===== config.mk =====
export PLATFORM = ihp-sg13g2
export DESIGN_NAME = shift_arbiter16
export DESIGN_NICKNAME = d
export VERILOG_FILES = /design/src/rtl/shift_arb_pkg.sv /design/src/rtl/rr_arb2.sv /design/src/rtl/shift_arbiter16.sv
export SDC_FILE = /design/constraint.sdc
export NUM_CORES = 1
export LEC_CHECK = 0
export BUFFER_PORTS_ARGS = -buffer_cell sg13g2_buf_2
export CELL_PAD_IN_SITES_DETAIL_PLACEMENT = 1
export CELL_PAD_IN_SITES_GLOBAL_PLACEMENT = 2
export CORE_MARGIN = 20
export CORE_UTILIZATION = 35
export DETAILED_ROUTE_END_ITERATION = 10
export PLACE_DENSITY_LB_ADDON = 0.3
export SETUP_SLACK_MARGIN = 0.02
export SLEW_MARGIN = 20
export SYNTH_ARGS = -nofsm -noshare
export SYNTH_HDL_FRONTEND = slang
export SYNTH_HIERARCHICAL = 1
export SYNTH_SLANG_ARGS = --single-unit

===== constraint.sdc =====
create_clock -name clk -period 2.5 [get_ports clk]
set_clock_uncertainty 0.1 [all_clocks]
set_input_delay 0.375 -clock clk [delete_from_list [all_inputs] [get_ports clk]]
set_output_delay 0.375 -clock clk [all_outputs]
set_load 0.01 [all_outputs]

===== src/rtl/shift_arb_pkg.sv =====
// Shared types and constants for the shift_arbiter16 codebase slice:
// FSM state enum, data/shift-amount widths and the requester id type.
package shift_arb_pkg;

  localparam int W       = 16;
  localparam int SHAMT_W = 4;

  typedef enum logic {
    IDLE = 1'b0,
    HOLD = 1'b1
  } state_t;

  typedef logic req_id_t;

endpackage


===== src/rtl/rr_arb2.sv =====
// Two-way arbiter for shift_arbiter16.
// Build option: define SHIFT_ARB_RR_EN for round-robin arbitration; without it
// requester 0 has fixed priority and no pointer register exists.
// Handshake: grant[i] is only ever high when valid[i] and grant_en are high,
// and at most one grant bit is high; gid is the index of the chosen requester.
module rr_arb2
  import shift_arb_pkg::*;
(
  input  logic       clk,
  input  logic       rst,
  input  logic [1:0] valid,
  input  logic       grant_en,
  output logic [1:0] grant,
  output req_id_t    gid
);

`ifdef SHIFT_ARB_RR_EN
  // ptr names the requester that wins a tie; it moves only on a real grant
  req_id_t ptr;

  // Pointer register: after granting i, the other requester gets the next tie
  always_ff @(posedge clk or posedge rst) begin
    if (rst) begin
      ptr <= 1'b0;
    end else if (|grant) begin
      ptr <= ~gid;
    end
  end

  // Select winner: tie goes to ptr, otherwise the lone requester
  always_comb begin
    gid = 1'b0;
    if (valid == 2'b11) begin
      gid = ptr;
    end else if (valid[1]) begin
      gid = 1'b1;
    end
  end
`else
  // Fixed priority has no state; clk/rst are kept for a uniform interface
  logic unused_clk_rst;
  assign unused_clk_rst = clk ^ rst;

  // Select winner: requester 0 always wins when it is requesting
  always_comb begin
    gid = 1'b0;
    if (!valid[0] && valid[1]) begin
      gid = 1'b1;
    end
  end
`endif

  // Turn the chosen id into a one-hot grant, only when granting is allowed
  always_comb begin
    grant = 2'b00;
    if (grant_en && (|valid)) begin
      grant = gid ? 2'b10 : 2'b01;
    end
  end

endmodule


===== src/rtl/shift_arbiter16.sv =====
// shift_arbiter16: two requesters share one logical left shifter.
// Build option: SHIFT_ARB_RR_EN selects round-robin arbitration (inside rr_arb2);
// default build uses fixed priority for requester 0.
// Handshake: a request transfers on a rising edge where reqN_valid && reqN_ready;
// a result transfers where out_valid && out_ready. Requesters hold valid/a/b
// until ready; the result is held stable on out_data/out_id until out_ready.
// The FSM state is visible on dbg_state.
module shift_arbiter16
  import shift_arb_pkg::*;
#(
  parameter int W = shift_arb_pkg::W
) (
  input  logic         clk,
  input  logic         rst,
  input  logic         req0_valid,
  input  logic [W-1:0] req0_a,
  input  logic [W-1:0] req0_b,
  output logic         req0_ready,
  input  logic         req1_valid,
  input  logic [W-1:0] req1_a,
  input  logic [W-1:0] req1_b,
  output logic         req1_ready,
  output logic         out_valid,
  output logic [W-1:0] out_data,
  output req_id_t      out_id,
  input  logic         out_ready,
  output state_t       dbg_state
);

  localparam int SW = $clog2(W);

  state_t       state;
  state_t       state_nx;
  logic [1:0]   grant;
  req_id_t      gid;
  logic         grant_en;
  logic [W-1:0] sel_a;
  logic [W-1:0] sel_b;
  logic [W-1:0] shift_res;

  // A new grant is allowed when nothing is held or the held result retires now
  assign grant_en = (state == IDLE) || out_ready;

  rr_arb2 u_arb (
    .clk      (clk),
    .rst      (rst),
    .valid    ({req1_valid, req0_valid}),
    .grant_en (grant_en),
    .grant    (grant),
    .gid      (gid)
  );

  // Operand mux and logical shift; any amount bit above the low SW bits zeroes the result
  always_comb begin
    sel_a     = gid ? req1_a : req0_a;
    sel_b     = gid ? req1_b : req0_b;
    shift_res = '0;
    if (sel_b[W-1:SW] == '0) begin
      shift_res = sel_a << sel_b[SW-1:0];
    end
  end

  // State register
  always_ff @(posedge clk or posedge rst) begin
    if (rst) begin
      state <= IDLE;
    end else begin
      state <= state_nx;
    end
  end

  // Next state: any grant lands in HOLD; a retire with no new grant returns to IDLE
  always_comb begin
    state_nx = state;
    case (state)
      IDLE: if (|grant) state_nx = HOLD;
      HOLD: if (out_ready && !(|grant)) state_nx = IDLE;
      default: state_nx = IDLE;
    endcase
  end

  // Outputs decoded from state and the arbiter grant
  always_comb begin
    out_valid  = (state == HOLD);
    req0_ready = grant[0];
    req1_ready = grant[1];
    dbg_state  = state;
  end

  // Result and owner id captured on every grant, otherwise held
  always_ff @(posedge clk or posedge rst) begin
    if (rst) begin
      out_data <= '0;
      out_id   <= 1'b0;
    end else if (|grant) begin
      out_data <= shift_res;
      out_id   <= gid;
    end
  end

endmodule


==> flow_summary.toml, run 1 <==
[status]
status = "complete, no violations"

[clock_tree]
cts_root_buf = "buf_4"
clock_latency_ns = 0.18
cts_resized = 0
clk_pin_slew_ns = 0.04
cts_tree = "done"
postCtsSetupBuffers = 0
clk_path_buf_depth = 2
cts_buffers = 5
hold_buffers = 0
clkSinkCount = 18
htreeDepth = 2

[critical_path]
critPathSlowestCell = "mux2_1"
critical_path_arrival_ns = 1.93
reg2reg_depth = 7
crit_chain = "buf_2 > nor2b_2 > buf_1 > buf_2 > mux2_1 > buf_1 > mux2_1 > mux4_1 > a22oi_1 > a21oi_1"
ff2ff_setup_slack_ns = 1.14
critPathRequiredTime_ns = 2.47
reg2reg_from = "dbg_state"
r2r-end = "out_data[14]"
cp-start-kind = "primary input"
crit_type = "in2reg"
cp_max_fo = 8
critPathMaxStageDelay_ns = 0.21
crit_path_end_kind = "flip-flop"

[logic_synthesis]
synthCells = 228
synth_cell_types = 29
postSynthAreaPerCell_sq_um = 16.7
synth_seq_cells = 18
synth_nets = 297
yosysWarningCount = 4
seq_area_frac_synth_pct = 23.2
synth_area_sq_um = 3810

[sta]
setup_viol = 0
drv_fanout = 0
fin_ws_ns = 0.538
hold_viol = 0
tns_ns = 0
fmax_mhz = 510
worstMarginPinSlew_ns = 0.370
min_period_ns = 1.96
slew_violations = 0
whs_ns = 0.192
relSlewSlack_pct = 85.2
grt_setup_unrepaired = "no"
fin_crit_sh_pct = 78.5

[route]
drc = 0
drt-pass1-iter-count = 4
wl_microns = 10300
drtAntennaViolNets = 0
num_vias = 2017
avgViaCountPerCell = 6.19
post_drt_wl_per_cell_microns = 31.6
drtIter0Drc = 66

[placement]
gp_congestion = 0.536
preCtsSetupSlack_ns = 0.339
dp.final_hpwl_microns = 8990
port_buffers = 89

[floorplanning]
dieArea_sq_um = 20800
core-area_sq_um = 10200
std_cell_rows = 26
ios = 90
initial_utilization_pct = 37.4
die_w_microns = 144
n_tap_cell = 0
die_h_microns = 144

[finish]
insertedDiodeCount = 0
layout_commonest_cell = "buf_2"
drive_above_1_share_pct = 31.3
fin_nets = 395
final_cell_mix = "buf_2, mux2_1, dfrbpq_1"
synthToLayoutAreaGrowth_pct = 21.5
fillers = 719

[grt]
antenna_found_initial = 0
grt_pass1_wl_microns = 15700
grt_pass1_vias = 2322
grt_max_degree = 9
grt_overflow = 0
grtUsageTotal_pct = 6.55

[flow_run]
cap_violations = 0

[min_path]
holdCritPathClass = "reg2reg"
holdPathStages = 2
hold_end = "out_data[4]"
min-delay-start = "out_data[4]"

[pwr]
finalPower_mw = 0.804
leakage_nw = 347
power_density_nw_per_um2 = 174
peakVddDrop_uv = 2310
[flip-flops by register name (all words and copies together) (netlist names)]
| register | count |
|---|---|
| out_data | 16 |
| out_id | 1 |
| dbg_state | 1 |
[per-layer routing]
layer	global-route usage [%]	wire length [microns]	vias to the layer above
Metal4	0	79	0
Metal3	10.2	4480	17
Metal5	0	0	-
Metal2	16.8	5740	922
Metal1	-	-	1078
[critical path: cells and delay by family]
family                 cells  cell delay [ns]
AO/OA/AOI/OAI              2             0.18
multiplexers               3             0.61
buffers and inverters      4             0.63
AND/OR/NAND/NOR            1             0.14
[cells in the mapped netlist]
master    count  area (sq um)
nand4_1       9          98.0
buf_2         6          54.4
nor3_1        2          18.1
and2_1        7          63.5
mux4_1       13           495
dfrbpq_1     18           882
nand3_1       6          54.4
or2_1         9          81.6
mux2_1       60          1090
nand2b_1      4          36.3
nor2_1       10          72.6
nor4_1        3          32.7
inv_1        13          70.8
buf_1         4          29.0
nor4_2        1          21.8
nor2b_2       1          12.7
and3_1        1          12.7
buf_4         6          87.1
nand3b_1      1          12.7
o21ai_1      12           109
nor2b_1       5          45.4
nand2_1      11          79.8
a221oi_1      5          72.6
or3_1         3          38.1
a21oi_1       4          36.3
a22oi_1       7          75.9
a21oi_2       3          43.5
a21o_1        3          38.1
buf_16        1          45.4
[cell families (layout without fill, tap and decap cells)]
group                  count (synthesis)  count (layout)  share of synthesized area, %
AOI/OAI and AO/OA                     34              34                          9.86
DFF                                   18              18                          23.2
muxes                                 73              73                          41.6
buffers and inverters                 30             128                          7.53
and+or+nand+nor                       73              73                          17.9
[final cells by class]
cell class,count,area [sq um],share of cell area [%]
clock inverters,2,10.9,0.235
multi-input cells,180,2640,57.1
flip-flops and latches,18,882,19.1
repair buffers,108,951,20.5
inverters,13,70.8,1.53
clock buffers,5,72.6,1.57
[worst max path at each step]
stage,startpoint,end,cells after the start
2_1_floorplan,req1_valid,out_data[9],7
5_1_grt,req1_valid,out_data[10],10
4_1_cts,req1_valid,out_data[10],10
3_3_place_gp,req1_valid,out_data[10],10
3_5_place_dp,req1_valid,out_data[10],10
6_report,req1_valid,out_data[10],10
[stage by stage]
step                      cells  utilization (%)  area (sq um)
after floorplan             228                -          3810
after global placement      319             44.6          4540
after detailed placement    319             44.6          4540
after CTS                   326             45.4          4630
after global routing        326             45.4          4630
final                       326             45.4          4630
[power by group]
group	switching [mW]	internal [mW]	total [mW]
combinational	0.118	0.142	0.260
clock	0.0675	0.0758	0.144
sequential	0.00261	0.398	0.401
total	0.188	0.616	0.804
No activity file was read; power rests on OpenSTA's default activity.
==> inputs of run 2 (changes only) <==
--- a/config.mk
+++ b/config.mk
@@ -9,7 +9,7 @@
 export CELL_PAD_IN_SITES_DETAIL_PLACEMENT = 1
 export CELL_PAD_IN_SITES_GLOBAL_PLACEMENT = 2
 export CORE_MARGIN = 20
-export CORE_UTILIZATION = 35
+export CORE_UTILIZATION = 29
 export DETAILED_ROUTE_END_ITERATION = 10
 export PLACE_DENSITY_LB_ADDON = 0.3
 export SETUP_SLACK_MARGIN = 0.02
==> constraint.sdc (replaced) <==
create_clock -name clk -period 1.8 [get_ports clk]
set_clock_uncertainty 0.1 [all_clocks]
set_input_delay 0.27 -clock clk [delete_from_list [all_inputs] [get_ports clk]]
set_output_delay 0.27 -clock clk [all_outputs]
set_load 0.01 [all_outputs]
==> flow_summary.toml, run 2 (synthesized netlist as in run 1, its figures left out) <==
[floorplanning]
dieArea_sq_um = 23900
ios = 90
die_h_microns = 155
core-area_sq_um = 12500
std_cell_rows = 29
n_tap_cell = 0
initial_utilization_pct = 30.4
die_w_microns = 155

[route]
drtIter0Drc = 93
avgViaCountPerCell = 6.25
wl_microns = 10500
num_vias = 2074
drc = 0
drtAntennaViolNets = 0
drt-pass1-iter-count = 5
post_drt_wl_per_cell_microns = 31.7

[critical_path]
cp_top_family = "buffers and inverters"
crit_type = "in2reg"
crit_chain = "buf_2 > nor2b_2 > buf_8 > buf_1 > buf_2 > and2_1 > a21oi_2 > mux2_1 > nand4_1 > o21ai_1"
crit_path_end_kind = "flip-flop"
cp_max_fo = 8
critPathSlowestCell = "buf_2"
critPathBufInv = 4
critPathMaxStageDelay_ns = 0.18
ff2ff_setup_slack_ns = 0.47
cp-start-kind = "primary input"
critPathRequiredTime_ns = 1.75
critical_path_arrival_ns = 1.48
cpMostUsedCell = "buf_2"

[sta]
drv_fanout = 0
fin_crit_sh_pct = 84.8
setup_viol = 0
worstMarginPinSlew_ns = 0.322
fin_ws_ns = 0.273
hold_viol = 0
slew_violations = 0
fmax_mhz = 655
relSlewSlack_pct = 87.2
min_period_ns = 1.53
grt_setup_unrepaired = "no"
tns_ns = 0

[pwr]
leakage_nw = 486
power_density_nw_per_um2 = 238
peakVddDrop_uv = 3300
finalPower_mw = 1.12

[placement]
gp_congestion = 0.524
dp.final_hpwl_microns = 9230
port_buffers = 89
preCtsSetupSlack_ns = 0.0528

[finish]
insertedDiodeCount = 0
drive_above_1_share_pct = 31.9
fin_nets = 401
final_cell_mix = "buf_2, mux2_1, dfrbpq_1, buf_1, inv_1"
synthToLayoutAreaGrowth_pct = 23.7
layout_commonest_cell = "buf_2"
largest_reg_flops = 16
regMostFlops = "out_data"
fillers = 907

[clock_tree]
cts_buffers = 5
clk_pin_slew_ns = 0.04
clk_path_buf_depth = 2
cts_root_buf = "buf_4"
hold_buffers = 0
clkSinkCount = 18
cts_resized = 0
cts_tree = "done"
postCtsSetupBuffers = 0
clock_latency_ns = 0.18
htreeDepth = 2

[grt]
grt_pass1_wl_microns = 16100
antenna_found_initial = 0
grt_pass1_vias = 2373
grt_overflow = 0
grtUsageTotal_pct = 5.94
grt_max_degree = 9

[min_path]
holdCritPathClass = "reg2reg"

[flow_run]
cap_violations = 0

[status]
status = "complete, no violations"
-- run 2: cell types whose count changed in the layout (fill, tap and decap cells not counted) --
cell and change:
buf_1 +2, buf_8 +2, buf_2 +1, buf_4 +1
-- run 2: final timing paths --
path	startpoint	end	cells past startpoint
min reg2reg	out_data[4]	out_data[4]	2
max reg2reg	dbg_state	out_data[6]	7
min	out_data[4]	out_data[4]	2
max	req1_valid	out_data[3]	10
min in group asynchronous	rst	out_data[12]	2
max in group asynchronous	rst	out_data[2]	3
-- run 2: area by class of cell --
type                            instances  area (sq um)  share of cell area [%]
Clock buffer                            5          72.6                    1.54
Clock inverter                          2          10.9                   0.231
Inverter                               13          70.8                    1.50
Multi-Input combinational cell        180          2640                    56.0
Sequential cell                        18           882                    18.7
Timing Repair Buffer                  114          1040                    22.0
-- run 2: metal layers --
metal	track usage [%]	routed length (microns)
Metal5	0	0
Metal4	0	54
Metal3	9.68	4770
Metal2	14.7	5690
-- run 2: where the power goes --
group / internal [mW] / switching, mW / total [mW]
registers: 0.553 / 0.00374 / 0.557
clock network: 0.105 / 0.0894 / 0.195
logic: 0.204 / 0.164 / 0.368
-- run 2: through the flow --
step | instances | utilization, % | instance area (sq um) | hold WS [ns]
finish | 332 | 37.6 | 4710 | 0.191
CTS | 332 | 37.6 | 4710 | 0.196
global route | 332 | 37.6 | 4710 | 0.204
global placement | 325 | 37.0 | 4630 | 0.175
detailed placement | 325 | 37.0 | 4630 | 0.181
floorplan | 228 | - | 3810 | 0.188
-- run 2: worst min-delay path: cells and delay by family, from the launching register on --
kind               cells  cell delay [ns]
DFF                    1             0.18
AOI/OAI and AO/OA      1             0.04
and+or+nand+nor        1             0.04
==> inputs of run 3 (changes only) <==
==> constraint.sdc (replaced) <==
create_clock -name clk -period 1.3 [get_ports clk]
set_clock_uncertainty 0.1 [all_clocks]
set_input_delay 0.195 -clock clk [delete_from_list [all_inputs] [get_ports clk]]
set_output_delay 0.195 -clock clk [all_outputs]
set_load 0.01 [all_outputs]
==> flow_summary.toml, run 3 (synthesized netlist as in run 1, its figures left out) <==
[route]
drtAntennaViolNets = 0
post_drt_wl_per_cell_microns = 29.3
wl_microns = 11400
drt-pass1-iter-count = 4
wl_metal3_microns = 4890
wl_metal2_microns = 6430
avgViaCountPerCell = 5.68
drc = 0
num_vias = 2200
drtIter0Drc = 108
wl_metal4_microns = 27

[pwr]
peakVddDrop_uv = 5100
power_density_nw_per_um2 = 304
leakage_nw = 445
finalPower_mw = 1.64

[clock_tree]
clkSinkCount = 18
htreeDepth = 2
clk_pin_slew_ns = 0.04
clock_latency_ns = 0.18
cts_buffers = 5
clk_path_buf_depth = 2
cts_root_buf = "buf_4"
cts_tree = "done"

[placement]
gp_congestion = 0.534
port_buffers = 89
dp.final_hpwl_microns = 9750

[finish]
synthToLayoutAreaGrowth_pct = 41.9
largest_reg_flops = 16
regMostFlops = "out_data"
fin_nets = 456
layout_commonest_cell = "buf_2"
drive_above_1_share_pct = 35.9
fillers = 916
insertedDiodeCount = 0
final_cell_mix = "buf_2, mux2_1, buf_1"
utilization_pct = 43.1

[floorplanning]
ios = 90
core-area_sq_um = 12500
die_w_microns = 155
std_cell_rows = 29
n_tap_cell = 0
initial_utilization_pct = 30.4
dieArea_sq_um = 23900
die_h_microns = 155

[grt]
antenna_found_initial = 0
grtUsageTotal_pct = 6.26
grt.busiest_layer = "Metal2"
grt_max_degree = 9
grt_pass1_vias = 2529
grt_use_metal3_pct = 9.88
grt_overflow = 0
grt_pass1_wl_microns = 16800
grtUsagemetal2_pct = 15.9
grt_use_metal4_pct = 0

[sta]
fin_ws_ns = -0.0739
hold_viol = 0
fin_crit_sh_pct = 106
drv_fanout = 0
fmax_mhz = 728
slew_violations = 0
setup_viol = 8
relSlewSlack_pct = 89.3
worstMarginPinSlew_ns = 0.269
min_period_ns = 1.37
grt_setup_unrepaired = "yes"

[status]
violations = "setup timing"
status = "finished, violations left"

[critical_path]
cp-start-kind = "primary input"
crit_type = "in2reg"
critical_path_arrival_ns = 1.34
critPathRequiredTime_ns = 1.27
crit_path_end_kind = "flip-flop"
cp_max_fo = 7

[min_path]
holdCritPathClass = "in2reg"

[flow_run]
cap_violations = 0
## run 3: cell count changes in the layout (fill, tap and decap cells not counted), moves of 2 or more
cell / before / now
buf_4: 6 / 10
mux2_1: 60 / 55
mux2_2: 0 / 5
buf_1: 18 / 51
inv_1: 15 / 13
buf_2: 93 / 102
buf_8: 2 / 8
buf_16: 0 / 3
## run 3: layout make-up
class | instances | area, sq um | area share, %
multi-input combinational | 180 | 2670 | 49.4
timing repair buffer | 169 | 1690 | 31.3
sequential | 18 | 882 | 16.3
inverter | 13 | 78.0 | 1.44
clock buffer | 5 | 72.6 | 1.34
clock inverter | 2 | 10.9 | 0.201
## run 3: through the flow
stage	cell area (sq um)	instances	setup WS [ns]	TNS [ns]	hold slack, ns
finish	5400	387	-0.0739	-0.277	0.129
global route	5400	387	-0.107	-0.927	0.137
CTS	5200	376	-0.0357	-0.146	0.138
detailed placement	5080	367	-0.266	-3.62	0.177
global placement	5080	367	-0.266	-3.29	0.172
floorplan	3840	228	-0.129	-0.578	0.188
## run 3: repair_timing
item / 4_1_cts / 5_1_grt
hold endpoints to repair: 0 / 0
resized for setup: 4 / 16
setup buffers: 2 / 11
hold buffers: 0 / 0
pin swaps: 3 / 13
setup endpoints to repair: 16 / 17
## run 3: metal layers
| layer | part of all wire, % | up-vias |
|---|---|---|
| Metal5 | 0 | - |
| Metal3 | 43 | 12 |
| Metal1 | - | 1198 |
| Metal2 | 57 | 990 |
| Metal4 | 0.24 | 0 |
## run 3: report_power, final
group          internal (mW)  switching (mW)  total, mW
Clock                  0.146           0.124      0.270
Sequential             0.766         0.00538      0.771
Combinational          0.349           0.252      0.601
## run 3: path summary, 6_finish.rpt
check / depth (start not counted) / from / endpoint / slack (ns)
setup / recovery: 9 / req1_valid / out_data[10] / -0.07
hold / removal: 3 / out_ready / dbg_state / 0.13
setup reg to reg: 7 / dbg_state / out_data[7] / 0.13
hold reg to reg: 2 / out_id / out_id / 0.18
max in group asynchronous: 3 / rst / out_data[6] / 0.60
min in group asynchronous: 2 / rst / out_data[5] / 0.28
## run 3: critical path, cell delays in order
cell and delay (ns):
buf_16 0.05, nor2b_2 0.14, buf_1 0.10, mux2_2 0.24
buf_1 0.10, mux2_1 0.12, mux4_1 0.22, a22oi_1 0.10
a21oi_1 0.07
